===== src/rtl/stack_port_arbiter.sv =====
// Arbiter for port A of the byte-enabled, write-first stack RAM.
// Requester 0 (pipeline) has priority; requester 1 (debug/bus) is protected from starvation.
module stack_port_arbiter #(
    parameter int DATA_MEM_SIZE_IN_BITS = 10,
    parameter int STARVE_LIMIT          = 8
) (
    input  logic        clk,
    input  logic        rst_n,

    input  logic        req0_valid,
    output logic        req0_ready,
    input  logic [3:0]  req0_we,
    input  logic [31:0] req0_addr,
    input  logic [31:0] req0_wdata,
    output logic        rsp0_valid,
    output logic [31:0] rsp0_rdata,
    output logic        rsp0_err,

    input  logic        req1_valid,
    output logic        req1_ready,
    input  logic [3:0]  req1_we,
    input  logic [31:0] req1_addr,
    input  logic [31:0] req1_wdata,
    output logic        rsp1_valid,
    output logic [31:0] rsp1_rdata,
    output logic        rsp1_err,

    output logic        ram_ena,
    output logic [3:0]  ram_wea,
    output logic [31:0] ram_addra,
    output logic [31:0] ram_dina,
    input  logic [31:0] ram_douta
);

    // Handshake: a request is accepted in a cycle where valid and ready are both 1.
    // ready is combinational from the grant; requesters hold valid and fields until
    // accepted. Each acceptance yields exactly one response one cycle later, with
    // no backpressure on the response side.

    localparam logic [1:0] OWNER_NONE = 2'd0;
    localparam logic [1:0] OWNER_0    = 2'd1;
    localparam logic [1:0] OWNER_1    = 2'd2;

    logic [7:0]  starve_cnt;
    logic [1:0]  resp_owner;
    logic        resp_err;

    logic        force1;
    logic        grant0;
    logic        grant1;
    logic        accept;
    logic        oor;
    logic [3:0]  sel_we;
    logic [31:0] sel_addr;
    logic [31:0] sel_wdata;

    assign force1 = (starve_cnt == 8'(STARVE_LIMIT));
    assign grant1 = req1_valid && (!req0_valid || force1);
    assign grant0 = req0_valid && !grant1;

    assign req0_ready = rst_n && grant0;
    assign req1_ready = rst_n && grant1;
    assign accept     = req0_ready || req1_ready;

    assign sel_we    = grant1 ? req1_we    : req0_we;
    assign sel_addr  = grant1 ? req1_addr  : req0_addr;
    assign sel_wdata = grant1 ? req1_wdata : req0_wdata;

    assign oor = (sel_addr[31:DATA_MEM_SIZE_IN_BITS] != '0);

    // Out-of-range accesses are accepted but never enable the RAM.
    assign ram_ena   = accept && !oor;
    assign ram_wea   = ram_ena ? sel_we : 4'd0;
    assign ram_addra = sel_addr;
    assign ram_dina  = sel_wdata;

    always_ff @(posedge clk) begin
        if (!rst_n) begin
            starve_cnt <= 8'd0;
            resp_owner <= OWNER_NONE;
            resp_err   <= 1'b0;
        end else begin
            if (accept) begin
                resp_owner <= grant1 ? OWNER_1 : OWNER_0;
                resp_err   <= oor;
            end else begin
                resp_owner <= OWNER_NONE;
                resp_err   <= 1'b0;
            end

            if (!req1_valid || grant1) begin
                starve_cnt <= 8'd0;
            end else if (!force1) begin
                starve_cnt <= starve_cnt + 8'd1;
            end
        end
    end

    // Responses are gated by rst_n so an access accepted just before reset never reports.
    assign rsp0_valid = rst_n && (resp_owner == OWNER_0);
    assign rsp1_valid = rst_n && (resp_owner == OWNER_1);
    assign rsp0_err   = rsp0_valid && resp_err;
    assign rsp1_err   = rsp1_valid && resp_err;
    assign rsp0_rdata = (rsp0_valid && !resp_err) ? ram_douta : 32'd0;
    assign rsp1_rdata = (rsp1_valid && !resp_err) ? ram_douta : 32'd0;

endmodule


===== config.mk =====
export PLATFORM = asap7
export DESIGN_NAME = stack_port_arbiter
export DESIGN_NICKNAME = d
export VERILOG_FILES = /design/src/rtl/stack_port_arbiter.sv
export SDC_FILE = /design/constraint.sdc
export NUM_CORES = 1
export LEC_CHECK = 0
export ABC_AREA = 1
export BUFFER_PORTS_ARGS = -buffer_cell BUFx2_ASAP7_75t_R
export CAP_MARGIN = 20
export CORE_MARGIN = 1
export CORE_UTILIZATION = 35
export CORNER = TC
export CTS_CLUSTER_SIZE = 16
export DETAILED_ROUTE_END_ITERATION = 8
export GPL_TIMING_DRIVEN = 0
export HOLD_SLACK_MARGIN = 10.0
export PLACE_DENSITY = 0.74
export SLEW_MARGIN = 20
export SYNTH_ARGS = -nofsm -noshare
export SYNTH_HDL_FRONTEND = slang
export SYNTH_SLANG_ARGS = --single-unit

===== constraint.sdc =====
# times in ps, capacitances in fF
create_clock -name clk -period 410 [get_ports clk]
set_clock_uncertainty 20 [all_clocks]
set_input_delay 41 -clock clk [delete_from_list [all_inputs] [get_ports clk]]
set_output_delay 41 -clock clk [all_outputs]
set_load 2 [all_outputs]

## Yosys cells after proc, flatten, opt, wreduce, memory -nomap -nowiden

Cells that the tools add are included.

| word-level totals | value |
|---|---|
| flip-flop bits (word level) | 11 |
| input bits | 172 |
| word-level logic and storage cells | 37 |

| cells by class | value |
|---|---|
| add/sub/neg operators | 1 |
| equal/unequal tests | 3 |
| multiplexer cells | 7 |
| bitwise gates (word level) | 1 |
| reductions and logical operators | 22 |

Operators with widths:

| cell | number |
|---|---|
| $mux W32 | 4 |
| $reduce_bool A22 Y1 | 1 |
| $logic_and A1 B1 Y1 | 11 |
| $add A8 B1 Y8 const B | 1 |
| $eq A8 B4 Y1 const B | 1 |
| $mux W4 | 2 |
| $logic_not A1 Y1 | 5 |
| $logic_or A1 B1 Y1 | 3 |
| $eq A2 B1 Y1 const B | 1 |
| $eq A2 B2 Y1 const B | 1 |
| $mux W2 | 1 |
| $reduce_and A2 Y1 | 1 |
| $reduce_or A2 Y1 | 1 |
| $not A1 Y1 | 1 |

## Depth between registers and ports, before layout

Gate-level depths: netlist (run 1).

| logic depth | value |
|---|---|
| depth in word-level cells | 9 |
| depth in mapped cells | 13 |

## Worst setup path before layout (run 1)

No wires, ideal clock.

| timing | value |
|---|---|
| kind | register -> output |
| from | register starve_cnt[6] |
| to | output ram_wea[0] |
| arrival time | 327.8 ps |
| required time | 349.0 ps |
| setup slack | 21.2 ps |
| cell stages (with the launch flop) | 12 |
| buffers on the path | 1 |
| cell sequence | DFFHQNx1 AND2x4 NAND2x2 OAI21x1 BUFx6f AOI21x1 NOR2x2 NOR2x2 NAND2x1 NOR2x1 NAND3x2 NOR3x1 |

RTL lines:

| item | RTL line | text |
|---|---|---|
| from (decl) | 44 | `logic [7:0] starve_cnt;` |
| from (signal assigned) | 94 | `starve_cnt <= starve_cnt + 8'd1;` |
| $eq A8 B4 Y1 | 57 | `assign force1 = (starve_cnt == 8'(STARVE_LIMIT));` |
| $logic_or A1 B1 Y1 | 58 | `assign grant1 = req1_valid && (!req0_valid \|\| force1);` |
| $logic_and A1 B1 Y1 | 58 |  |
| $mux W32 | 66 | `assign sel_addr = grant1 ? req1_addr : req0_addr;` |
| named net ram_addra[26] | 30 | `output logic [31:0] ram_addra,` |
| $reduce_bool A22 Y1 | 69 | `assign oor = (sel_addr[31:DATA_MEM_SIZE_IN_BITS] != '0);` |
| $logic_not A1 Y1 | 72 | `assign ram_ena = accept && !oor;` |
| $logic_and A1 B1 Y1 | 72 |  |
| $mux W4 | 73 | `assign ram_wea = ram_ena ? sel_we : 4'd0;` |
| to (decl) | 29 | `output logic [3:0] ram_wea,` |

The timed path passes the listed nets, and every way through them passes these cells.

## Worst setup path in the final report (run 1)

| timing | value |
|---|---|
| from | register starve_cnt[3] |
| to | output ram_wea[2] |

| between the ends | value |
|---|---|
| longest elaborated chain between the ends | 9 |

RTL lines:

| item | RTL line |
|---|---|
| $eq A8 B4 Y1 (*) | 57 |
| $logic_or A1 B1 Y1 (*) | 58 |
| $logic_and A1 B1 Y1 (*) | 58 |
| parallel branches: the longest is 5 deep, another holds $mux W32 | n/a |
| $mux W4 (*) | 73 |

Every way passes the cells marked *.

==> metrics.sh, run 1 <==
OUTCOME='complete, but fails checks'
VIOLATIONS_IN_THE_FINAL_REPORTS='setup timing'
GRT_MAX_DEGREE=11
SYNTHESIS.NETS=570
CRITPATHKIND='reg2out'
DRV_SLEW=0
HOLD_CLASS='in2reg'
TOP_LEVEL_PORTS=311
CLOCK-SINKS=11
FINALHOLDVIOLCOUNT=0
SYNTH-ASYNC-RESET-RATIO_PCT=0
CTS_ROOT_BUF='BUFx2_ASAP7_75t_R'
PORT_BUFFERS=310
SHARE_COMB_OF_TOTAL_POWER_PCT=71.1
FIRST_GLOBAL_VIAS=4678
NETSWITCHINGFRACTION_PCT=42.00
GLOBAL_PLACER_S_FINAL_WEIGHTED_CONGESTION=0.5708
FINALNETCOUNT=901
CTS_MADE_BUFFERS=3
SYN_AREA_PER_CELL_UM2=0.09554
ANTENNA_CELLS=0
CRITICAL_PATH_ARRIVAL_PS=374
LAYOUT-DRIVE-GT1-SHARE_PCT=55.36
NUM_ROWS=38
TRITONCTS='built'
FINAL-INSTANCE-COUNT-EXCL-FILL=804
CLOCK_LATENCY_PS=40
FINALWORSTPATHREQUIREDPERIOD_PS=434.8
SEQCELLAREA_UM2=3.222
MULTI_INPUT_COMB_AREA_UM2=29.89
FINAL-SETUP-VIOL-COUNT=5
DP_CELLS=784
REMAINING_DRC_ERRORS=0
DRV_CAP=0
TIMING.CRITICAL_PATH.FANOUT_MAX=6
DIE-WIDTH_UM=12.42
IRDROPWORSTVDD_mV=1.132
GRT-OVFL-TOTAL=0
DRT_PRE_ANTENNA_ITERS=3
DETAILROUTE.VIA_COUNT=4659
PWR-SHARE-SEQ_PCT=17.9
DOMINANTREGCELLSYNTH='DFFHQNx1_ASAP7_75t_R'
SYNTHESIS_WARNING_TOTAL=1
CP.REQUIRED_PS=349
P_LEAK_uW=0.05928
SYNTHESIS.INSTANCES=398
SHARE_CLK_OF_TOTAL_POWER_PCT=11.0
CLK_PIN_SLEW_PS=21
FINAL.SETUP.TNS_PS=-113.9
COREAREA_UM2=106.4
CTS.HTREE.LEVELS=1
ROUTED_WIRELENGTH_MM=1.509
YOSYS.CELL_TYPES.COUNT=22
CTSLONGESTPATHBUFFERS=2
N_FILL_CELL=645
SYN-CELL-AREA_UM2=38.03
DR.FIRST_ITER.DRC_COUNT=82
GRT_SETUP_UNREPAIRED='true'
GRT_UTIL_ALL_LAYERS_PCT=11.24
AVGVIACOUNTPERCELL=5.795
FINALCRITPERIODSHARE_PCT=106.0
MAX_CLOCK_FREQ_MHz=2300
CRITICAL_PATH.STARTPOINT_TYPE='flip-flop'
NETSWITCHINGPOWER_uW=77.04
INITIAL_UTILIZATION_PCT=35.75
POWER_DENSITY_nW_PER_UM2=2798
INTERNAL_POWER_uW=106.3
HPWL_MM=1.344
SYNTH_SEQUENTIAL_AREA_RATIO_PCT=8.436
FIN_WS_PS=-24.75
ANT_NETS=0
DIE_Y_UM=12.42
GLOBAL_ROUTE_WIRE_LENGTH_BEFORE_REPAIR_MM=2.253
CRITPATHCAPTURETYPE='primary output'
WL_PER_CELL_UM=1.877
WORST_MAX_SLEW_MARGIN_EXPRESSED_RELATIVE_TO_THE_LIMIT_PCT=58.95
SYN2LAYOUT_AREA_GROWTH_PCT=72.43
SYNTH-SEQ-CELLS=11
TIMING_WORST_SLEW_PIN_VALUE_PS=131.4
DIE_AREA_UM2=154.3
## cell type report
class	count	area share, %
multi-input combinational	291	45.59
tap	76	3.380
buffer	30	4.292
clock buffer	4	0.4447
timing repair buffer	326	36.89
inverter	66	4.492
sequential	11	4.914
## worst paths after layout
check,from,endpoint,slack [ps],depth (start not counted)
min reg2reg,starve_cnt[0]$_SDFFE_PP0N_,starve_cnt[1]$_SDFFE_PP0N_,54,2
max reg2reg,starve_cnt[6]$_SDFFE_PP0N_,resp_err$_SDFF_PN0_,47,13
min,rst_n,resp_owner[0]$_SDFF_PN0_,23,3
max,starve_cnt[3]$_SDFFE_PP0N_,ram_wea[2],-25,14
## cell usage after synthesis (2+ instances only)
master | number | area (um2)
NOR2x1_ASAP7_75t_R | 93 | 8.136
INVx1_ASAP7_75t_R | 64 | 2.799
AND3x1_ASAP7_75t_R | 56 | 4.899
AO21x1_ASAP7_75t_R | 45 | 3.937
BUFx2_ASAP7_75t_R | 22 | 1.604
AOI21x1_ASAP7_75t_R | 21 | 2.449
NOR3x1_ASAP7_75t_R | 21 | 3.368
NAND2x1_ASAP7_75t_R | 18 | 1.575
DFFHQNx1_ASAP7_75t_R | 11 | 3.208
NOR2x2_ASAP7_75t_R | 11 | 1.604
NAND2x2_ASAP7_75t_R | 10 | 1.458
OA21x2_ASAP7_75t_R | 7 | 0.7144
BUFx6f_ASAP7_75t_R | 4 | 0.5832
AND2x2_ASAP7_75t_R | 2 | 0.1750
AND2x4_ASAP7_75t_R | 2 | 0.2916
BUFx3_ASAP7_75t_R | 2 | 0.1750
INVx2_ASAP7_75t_R | 2 | 0.1166
OAI21x1_ASAP7_75t_R | 2 | 0.2333
OR3x1_ASAP7_75t_R | 2 | 0.1750
## metrics by stage
step	cell area, um2	setup slack, ps	power, uW	hold WS [ps]	util (%)
floorplan	38.02	21.23	104.2	23.57	-
global route	65.57	-42.18	190.6	22.98	61.64
finish	65.57	-24.75	183.4	22.64	61.64
global placement	62.84	-21.03	159.1	49.65	59.07
CTS	65.46	-30.30	184.1	21.74	61.54
detailed placement	62.84	-24.30	160.2	49.83	59.07
## per-layer routing
layer  up-vias  wire (um)  share of wire [%]  GRT usage, %
M5           0        157                 10         4.954
M1        1907          -                  -             -
M6           0          0                  0             0
M2        2164        448                 30         22.06
M7           -          0                  0             0
M4         157        313                 21         7.684
M3         431        589                 39         20.85
## state kept, by name, summed over array words and instances, names as in the netlist
name / count
starve_cnt: 8
resp_err: 1
resp_owner: 2
## cell usage in the layout (no fill, tap or decap), types with 10 or more instances in the layout
cell                  synthesis  final
NOR3x1_ASAP7_75t_R           21     17
DFFHQNx1_ASAP7_75t_R         11     10
BUFx3_ASAP7_75t_R             2     23
AO21x1_ASAP7_75t_R           45     45
NAND2x2_ASAP7_75t_R          10     11
NOR2x1_ASAP7_75t_R           93     93
AND3x1_ASAP7_75t_R           56     56
NOR2x2_ASAP7_75t_R           11     11
NAND2x1_ASAP7_75t_R          18     17
INVx1_ASAP7_75t_R            64     62
AOI21x1_ASAP7_75t_R          21     21
BUFx2_ASAP7_75t_R            22    328
## worst max-delay path, cell delays in order (launching register included)
cell and delay [ps]:
DFFHQNx1_ASAP7_75t_R 60, INVx2_ASAP7_75t_R 14, NAND2x1_ASAP7_75t_R 14, NOR2x1_ASAP7_75t_R 16, AOI21x1_ASAP7_75t_R 20, BUFx6f_ASAP7_75t_R 28, BUFx12f_ASAP7_75t_R 22, NOR3x2_ASAP7_75t_R 14
NOR2x2_ASAP7_75t_R 14, NOR2x1_ASAP7_75t_R 12, NAND2x1_ASAP7_75t_R 17, NOR2x1_ASAP7_75t_R 19, NAND3x2_ASAP7_75t_R 34, NOR3x1_ASAP7_75t_R 19, BUFx3_ASAP7_75t_R 23
## logic make-up after synthesis
family | count (synthesis) | synth area share [%]
DFF | 11 | 8.436
buffers and inverters | 96 | 14.49
AOI/OAI and AO/OA | 75 | 19.29
and+or+nand+nor | 216 | 57.78
## power by group through the flow
stage	clock, uW	sequential [uW]	combinational, uW
floorplan	0	34.0	70.2
global placement	0	34.0	125
detailed placement	0	34.0	126
CTS	20.6	32.7	131
global route	21.4	32.7	137
finish	20.3	32.7	130
## what timing repair did
| item | 4_1_cts | 5_1_grt |
|---|---|---|
| cloned | 2 | 0 |
| pin swaps | 12 | 4 |
| endpoints found under the setup margin | 47 | 45 |
| hold buffers | 2 | 0 |
| gates resized for setup | 22 | 1 |
| hold endpoints to repair | 1 | 0 |
| setup buffers | 11 | 1 |
No activity file was read; power rests on OpenSTA's default activity.
==> run 2, diff against run 1 <==
==> constraint.sdc (replaced) <==
# times in ps, capacitances in fF
create_clock -name clk -period 544 [get_ports clk]
set_clock_uncertainty 20 [all_clocks]
set_input_delay 54.4 -clock clk [delete_from_list [all_inputs] [get_ports clk]]
set_output_delay 54.4 -clock clk [all_outputs]
set_load 2 [all_outputs]
==> run 2 against run 1 <==
  * The flow now finishes without violations
  * Global-route usage down 0.35 points
  * Combinational power is 27% lower
  * Via count fell by 2.9%
  * Sequential share of layout area increased by 0.17 points
  * Design area fell by 3.7%
  * Non-clock buffer count shrank 16
  * Total power is 27% lower
  * Critical path type unchanged
  * Critical endpoint unchanged
  * Highest routed layer unchanged
==> metrics.sh, run 2 (synthesis gave the netlist of run 1 again) <==
DIE-WIDTH_UM=12.42
ANT_NETS=0
IRDROPWORSTVDD_mV=0.8473
CTS_ROOT_BUF='BUFx2_ASAP7_75t_R'
POST_CTS_RESIZE_COUNT=0
TRITONCTS='built'
DIE_Y_UM=12.42
CTS_MADE_BUFFERS=3
TOP_LEVEL_PORTS=311
GRT_MAX_DEGREE=11
AVGVIACOUNTPERCELL=5.740
DRV_SLEW=0
CLOCK_LATENCY_PS=40
HOLDBUFCOUNTCTS=0
POWER_DENSITY_nW_PER_UM2=2134
WORST_MAX_SLEW_MARGIN_EXPRESSED_RELATIVE_TO_THE_LIMIT_PCT=60.01
LAYOUT-DRIVE-GT1-SHARE_PCT=53.23
GRT_SETUP_UNREPAIRED='false'
LAYOUT_COMMON_CELLS='BUFx2_ASAP7_75t_R (336), NOR2x1_ASAP7_75t_R (93), INVx1_ASAP7_75t_R (64)'
GLOBAL_ROUTE_WIRE_LENGTH_BEFORE_REPAIR_MM=2.183
FINALCRITPERIODSHARE_PCT=90.34
DETAILROUTE.VIA_COUNT=4523
GLOBAL_PLACER_S_FINAL_WEIGHTED_CONGESTION=0.5708
DIE_AREA_UM2=154.3
CP.REQUIRED_PS=470
SEQCELLAREA_UM2=3.208
MAX_CLOCK_FREQ_MHz=2035
TIMING.CRITICAL_PATH.FANOUT_MAX=10
LIBRARY_CELL_CONTRIBUTING_THE_LARGEST_SINGLE_DELAY_ON_THE_CRITICAL_PATH='DFFHQNx1_ASAP7_75t_R'
DRV_CAP=0
MIN_FROM='req0_valid'
DPL_CELL_AREA_UM2=62.84
SETUP.REG_TO_REG.WORST_SLACK_PS=154
REGISTERS.TOP_BY_FF_COUNT='starve_cnt'
CRITPATHCAPTURETYPE='primary output'
WORSTPATHCELLLIST='AND2x4, NAND2x2, OAI21x1, NAND2x2, BUFx6f, NOR2x1, NOR2x1, NAND2x1, NOR3x1, NAND3x2, NOR3x1, BUFx2'
FINAL.SETUP.TNS_PS=0
GRT_UTIL_ALL_LAYERS_PCT=10.89
WORST_R2R_PATH_DEPTH=11
PORT_BUFFERS=310
INITIAL_UTILIZATION_PCT=35.75
HOLD_CLASS='in2reg'
MIN_DELAY_PATH_DEPTH=2
FINALHOLDVIOLCOUNT=0
CTS.HTREE.LEVELS=1
REMAINING_DRC_ERRORS=0
OUTCOME='finished clean'
NUM_ROWS=38
ROUTED_WIRELENGTH_MM=1.474
TIMING_WORST_SLEW_PIN_VALUE_PS=128.0
CRITPATHKIND='reg2out'
SYN2LAYOUT_AREA_GROWTH_PCT=66.03
CRITICAL_PATH.STARTPOINT_TYPE='flip-flop'
FINAL_AREA_UM2=63.13
GRT-OVFL-TOTAL=0
FINALNETCOUNT=885
CRITICAL_PATH.REG2REG.ENDPOINT='resp_err$_SDFF_PN0_'
FLIP_FLOP_COUNT_OF_THE_LARGEST_REGISTER_AFTER_LAYOUT=8
MULTI_INPUT_COMB_AREA_UM2=29.31
CLK_PIN_SLEW_PS=20
P_LEAK_uW=0.05523
DR.FIRST_ITER.DRC_COUNT=103
COREAREA_UM2=106.4
DRT_PRE_ANTENNA_ITERS=2
CRITPATHMAXSTAGEDELAY_PS=76
FINAL-SETUP-VIOL-COUNT=0
N_FILL_CELL=660
WL_PER_CELL_UM=1.871
FIRST_GLOBAL_VIAS=4571
HPWL_MM=1.344
CTSLONGESTPATHBUFFERS=2
LAYOUT.CELLS.MOST_COMMON='BUFx2_ASAP7_75t_R'
FINALWORSTPATHREQUIREDPERIOD_PS=491.5
ANTENNA_CELLS=0
HOLD_CRIT_ENDPOINT='resp_owner[0]$_SDFF_PN0_'
POST-CTS-SETUP-BUFFERS=0
WORST_R2R_STARTPOINT='starve_cnt[6]$_SDFFE_PP0N_'
TOP_REGS='starve_cnt (8), resp_owner (2), resp_err (1)'
CLOCK-SINKS=11
CRITICAL_PATH_ARRIVAL_PS=417
-- run 2: area by class of cell --
class | instances | share of cell area [%]
multi-input combinational | 291 | 46.42
sequential | 11 | 5.081
timing repair buffer | 310 | 35.80
inverter | 66 | 4.619
tap | 76 | 3.510
buffer | 30 | 4.111
clock buffer | 4 | 0.4619
-- run 2: layer usage --
layer,global-route usage [%],vias up,wire [um]
M7,0,-,0
M6,0,0,0
M5,4.927,0,153
M4,7.658,158,310
M3,19.80,418,569
M2,21.53,2067,441
M1,-,1880,-
-- run 2: worst max-delay path by stage --
stage	slack, ps	end	depth (start not counted)	start
floorplan	142	ram_wea[0]	11	starve_cnt[6]$_SDFFE_PP0N_
global placement	100	ram_wea[2]	12	starve_cnt[6]$_SDFFE_PP0N_
detailed placement	96	ram_wea[2]	12	starve_cnt[6]$_SDFFE_PP0N_
CTS	48	ram_wea[2]	12	starve_cnt[6]$_SDFFE_PP0N_
global route	30	ram_wea[2]	12	starve_cnt[6]$_SDFFE_PP0N_
finish	53	ram_wea[2]	12	starve_cnt[6]$_SDFFE_PP0N_
-- run 2: power by group --
group / internal [uW] / switching [uW]
clock network: 7.44 / 7.85
logic: 46.4 / 48.3
registers: 24.3 / 0.448
total: 78.1 / 56.6
-- run 2: metrics by stage --
| stage | instances | power (uW) | utilization, % | setup slack [ps] | hold WS, ps |
|---|---|---|---|---|---|
| finish | 788 | 134.7 | 59.35 | 52.54 | 16.77 |
| global route | 788 | 140.1 | 59.35 | 30.36 | 16.43 |
| CTS | 788 | 135.6 | 59.35 | 48.34 | 16.46 |
| detailed placement | 784 | 120.7 | 59.07 | 96.30 | 52.73 |
| global placement | 784 | 119.9 | 59.07 | 99.57 | 51.74 |
| floorplan | 398 | 78.52 | - | 141.8 | 36.97 |
-- run 2: critical path, delay by kind of cell (launching register included) --
kind	cells	cell delay, ps
compound gates	1	55
buf+inv	2	56
flops	1	76
simple gates	9	183
==> run 3, diff against run 2 <==
--- a/config.mk
+++ b/config.mk
@@ -5,7 +5,7 @@
 export SDC_FILE = /design/constraint.sdc
 export NUM_CORES = 1
 export LEC_CHECK = 0
-export ABC_AREA = 1
+export ABC_AREA = 0
 export BUFFER_PORTS_ARGS = -buffer_cell BUFx2_ASAP7_75t_R
 export CAP_MARGIN = 20
 export CORE_MARGIN = 1
@@ -15,7 +15,8 @@
 export DETAILED_ROUTE_END_ITERATION = 8
 export GPL_TIMING_DRIVEN = 0
 export HOLD_SLACK_MARGIN = 10.0
-export PLACE_DENSITY = 0.74
+export PLACE_DENSITY = 0.8
+export SKIP_CTS_REPAIR_TIMING = 1
 export SLEW_MARGIN = 20
 export SYNTH_ARGS = -nofsm -noshare
 export SYNTH_HDL_FRONTEND = slang
==> run 3 against run 2 <==
  * Design area decreased by 11%
  * Worst setup slack improved by 49 ps
  * Critical path depth decreased by 4
  * Clock power about the same
  * Global-route usage increased by 2.2 points
  * Sequential share of layout area increased by 0.63 points
==> metrics.sh, run 3 <==
OUTCOME='finished clean'
FLIP_FLOP_COUNT_OF_THE_LARGEST_REGISTER_AFTER_LAYOUT=8
DRV_SLEW=0
FINAL.SETUP.TNS_PS=0
DRT_PRE_ANTENNA_ITERS=4
TIMING.CRITICAL_PATH.FANOUT_MAX=10
GRT_MAX_DEGREE=11
MAX_CLOCK_FREQ_MHz=2258
PORT_BUFFERS=309
FINALWORSTPATHREQUIREDPERIOD_PS=442.8
SYNTHESIS_WARNING_TOTAL=1
COREAREA_UM2=86.26
MULTI_INPUT_COMB_AREA_UM2=24.92
MIN_FROM='req0_valid'
CRITICAL_PATH.REG2REG.ENDPOINT='resp_err$_SDFF_PN0_'
NETLIST.TOP_CELL.BY_AREA='AND2x2_ASAP7_75t_R'
WL_PER_CELL_UM=2.110
CTS.HTREE.LEVELS=1
YOSYS.CELL_TYPES.COUNT=22
CRITICAL_PATH.STARTPOINT_TYPE='flip-flop'
DETAILEDPLACE.WORSTSLACK_PS=147.8
TOP_REGS='starve_cnt (8), resp_owner (2), resp_err (1)'
HPWL_MM=1.342
DR.FIRST_ITER.DRC_COUNT=85
SYN2LAYOUT_AREA_GROWTH_PCT=79.16
GRT_UTIL_ALL_LAYERS_PCT=13.06
POWER_DENSITY_nW_PER_UM2=2208
FINALHOLDVIOLCOUNT=0
CTS_MADE_BUFFERS=3
ROUTE.LAYER.M2.WL_UM=440
CRITPATHKIND='reg2out'
ANTENNA_CELLS=0
SYNTHESIS.NETS=500
SYN_AREA_PER_CELL_UM2=0.09552
DOMINANTREGCELLSYNTH='DFFHQNx1_ASAP7_75t_R'
FIN_WS_PS=101.2
N_FILL_CELL=518
REGISTERS.TOP_BY_FF_COUNT='starve_cnt'
DIE-WIDTH_UM=11.46
LAYOUT_COMMON_CELLS='BUFx2_ASAP7_75t_R (340), AND3x1_ASAP7_75t_R (73), AND2x2_ASAP7_75t_R (73)'
WORST_R2R_STARTPOINT='starve_cnt[0]$_SDFFE_PP0N_'
SYNTH_LARGEST_TYPE_AREA_FRACTION_PCT=20.38
DETAILROUTE.WIRELENGTH.M3_UM=635
ROUTED-WL-M4_UM=255
HOLD_CRIT_ENDPOINT='resp_owner[0]$_SDFF_PN0_'
CLK_PIN_SLEW_PS=20
INITIAL_UTILIZATION_PCT=36.32
WORST_R2R_PATH_DEPTH=7
TOP_LEVEL_PORTS=311
AVGVIACOUNTPERCELL=6.440
FIRST_GLOBAL_VIAS=4257
HOLD_CLASS='in2reg'
SYNTHESIS.INSTANCES=328
MIN_DELAY_PATH_DEPTH=2
SEQCELLAREA_UM2=3.208
GRT-OVFL-TOTAL=0
CTS_ROOT_BUF='BUFx2_ASAP7_75t_R'
CRITICAL_PATH_ARRIVAL_PS=368
TIMING_WORST_SLEW_PIN_VALUE_PS=58.68
SYNTH.CELLS.MOST_FREQUENT='AND2x2_ASAP7_75t_R (73), AND3x1_ASAP7_75t_R (73), AO21x1_ASAP7_75t_R (69), BUFx2_ASAP7_75t_R (27), INVx1_ASAP7_75t_R (17)'
REMAINING_DRC_ERRORS=0
LAYOUT-DRIVE-GT1-SHARE_PCT=68.95
SYNTH-SEQ-CELLS=11
DIE_AREA_UM2=131.4
ROUTED_WIRELENGTH_MM=1.496
SETUP.REG_TO_REG.WORST_SLACK_PS=229
NUM_ROWS=34
CTSLONGESTPATHBUFFERS=2
GRT_SETUP_UNREPAIRED='false'
CLOCK_LATENCY_PS=40
FINAL-SETUP-VIOL-COUNT=0
SYNTH.TOP_CELLS.BY_AREA='AND2x2_ASAP7_75t_R (20%), AND3x1_ASAP7_75t_R (20%), AO21x1_ASAP7_75t_R (19%)'
GLOBAL_PLACER_S_FINAL_WEIGHTED_CONGESTION=0.5646
SYNTH_SEQUENTIAL_AREA_RATIO_PCT=10.24
CP.REQUIRED_PS=470
GLOBAL_ROUTE_WIRE_LENGTH_BEFORE_REPAIR_MM=2.240
SYNTH-ASYNC-RESET-RATIO_PCT=0
FINALNETCOUNT=814
DIE_Y_UM=11.46
FINALCRITPERIODSHARE_PCT=81.40
SYN-CELL-AREA_UM2=31.33
DRV_CAP=0
DETAILROUTE.VIA_COUNT=4566
CRITPATHCAPTURETYPE='primary output'
WORST_MAX_SLEW_MARGIN_EXPRESSED_RELATIVE_TO_THE_LIMIT_PCT=81.66
IRDROPWORSTVDD_mV=0.8179
ANT_NETS=0
P_LEAK_uW=0.05686
LAYOUT.CELLS.MOST_COMMON='BUFx2_ASAP7_75t_R'
CLOCK-SINKS=11
HOLD_SLACK_PS=18.11
TRITONCTS='built'
-- run 3: cell count changes after synthesis, moves of 9 or more --
cell,delta
NAND2x1_ASAP7_75t_R,-14
OA211x2_ASAP7_75t_R,+9
AOI21x1_ASAP7_75t_R,-17
NAND2x2_ASAP7_75t_R,-10
INVx1_ASAP7_75t_R,-47
NOR3x1_ASAP7_75t_R,-21
NOR2x2_ASAP7_75t_R,-11
AND2x2_ASAP7_75t_R,+71
AND3x1_ASAP7_75t_R,+17
AO21x1_ASAP7_75t_R,+24
NOR2x1_ASAP7_75t_R,-89
-- run 3: power breakdown --
part	switching [uW]	internal, uW	total (uW)
combinational	37.8	46.3	84.2
clock	7.68	7.44	15.1
sequential	0.359	24.3	24.6
-- run 3: worst max path at each step --
stage                  to                       start  depth (start not counted)  slack [ps]
5_1_grt        ram_wea[3]  starve_cnt[0]$_SDFFE_PP0N_                          8          92
3_3_place_gp   ram_wea[0]  starve_cnt[0]$_SDFFE_PP0N_                          8         150
2_1_floorplan  ram_wea[0]  starve_cnt[0]$_SDFFE_PP0N_                          7         180
6_report       ram_wea[3]  starve_cnt[0]$_SDFFE_PP0N_                          8         101
4_1_cts        ram_wea[3]  starve_cnt[0]$_SDFFE_PP0N_                          8         100
3_5_place_dp   ram_wea[3]  starve_cnt[0]$_SDFFE_PP0N_                          8         148
-- run 3: cell families (layout without fill, tap and decap cells) --
logic type	Yosys count	in the layout	share of synthesized area, %
XOR/XNOR	2	2	1.024
flip-flops	11	11	10.24
AND/OR/NAND/NOR	177	177	51.98
buffers and inverters	49	362	10.24
AO/OA/AOI/OAI	89	89	26.52
-- run 3: area by class of cell --
cell class	instances	share of cell area (%)
plain buffers	32	4.390
inverters	17	1.325
clock buffers	4	0.5195
repair buffers	309	40.13
well taps	68	3.532
flip-flops and latches	11	5.714
multi-input cells	268	44.39
-- run 3: metrics by stage --
| step | instance area (um2) | utilization (%) | total power (uW) | cells |
|---|---|---|---|---|
| floorplan | 31.33 | - | 67.11 | 328 |
| global route | 56.13 | 65.08 | 128.2 | 709 |
| global placement | 55.84 | 64.74 | 108.9 | 705 |
| detailed placement | 55.84 | 64.74 | 109.7 | 705 |
| finish | 56.13 | 65.08 | 123.9 | 709 |
| CTS | 56.13 | 65.08 | 124.4 | 709 |
-- run 3: worst max-delay path: stages (launching register included) --
cell,delay [ps]
DFFHQNx1_ASAP7_75t_R,70
AND4x1_ASAP7_75t_R,38
AND5x2_ASAP7_75t_R,46
OAI21x1_ASAP7_75t_R,18
BUFx3_ASAP7_75t_R,32
AOI21x1_ASAP7_75t_R,22
AND5x2_ASAP7_75t_R,45
AND3x2_ASAP7_75t_R,31
BUFx2_ASAP7_75t_R,22
-- run 3: metal layers --
layer	vias to the layer above	global-route usage [%]	share of wire, %
M1	1767	-	-
M2	2139	24.95	29
M3	476	24.93	42
M4	184	7.304	17
M5	0	7.152	11
M6	0	0	0
M7	-	0	0
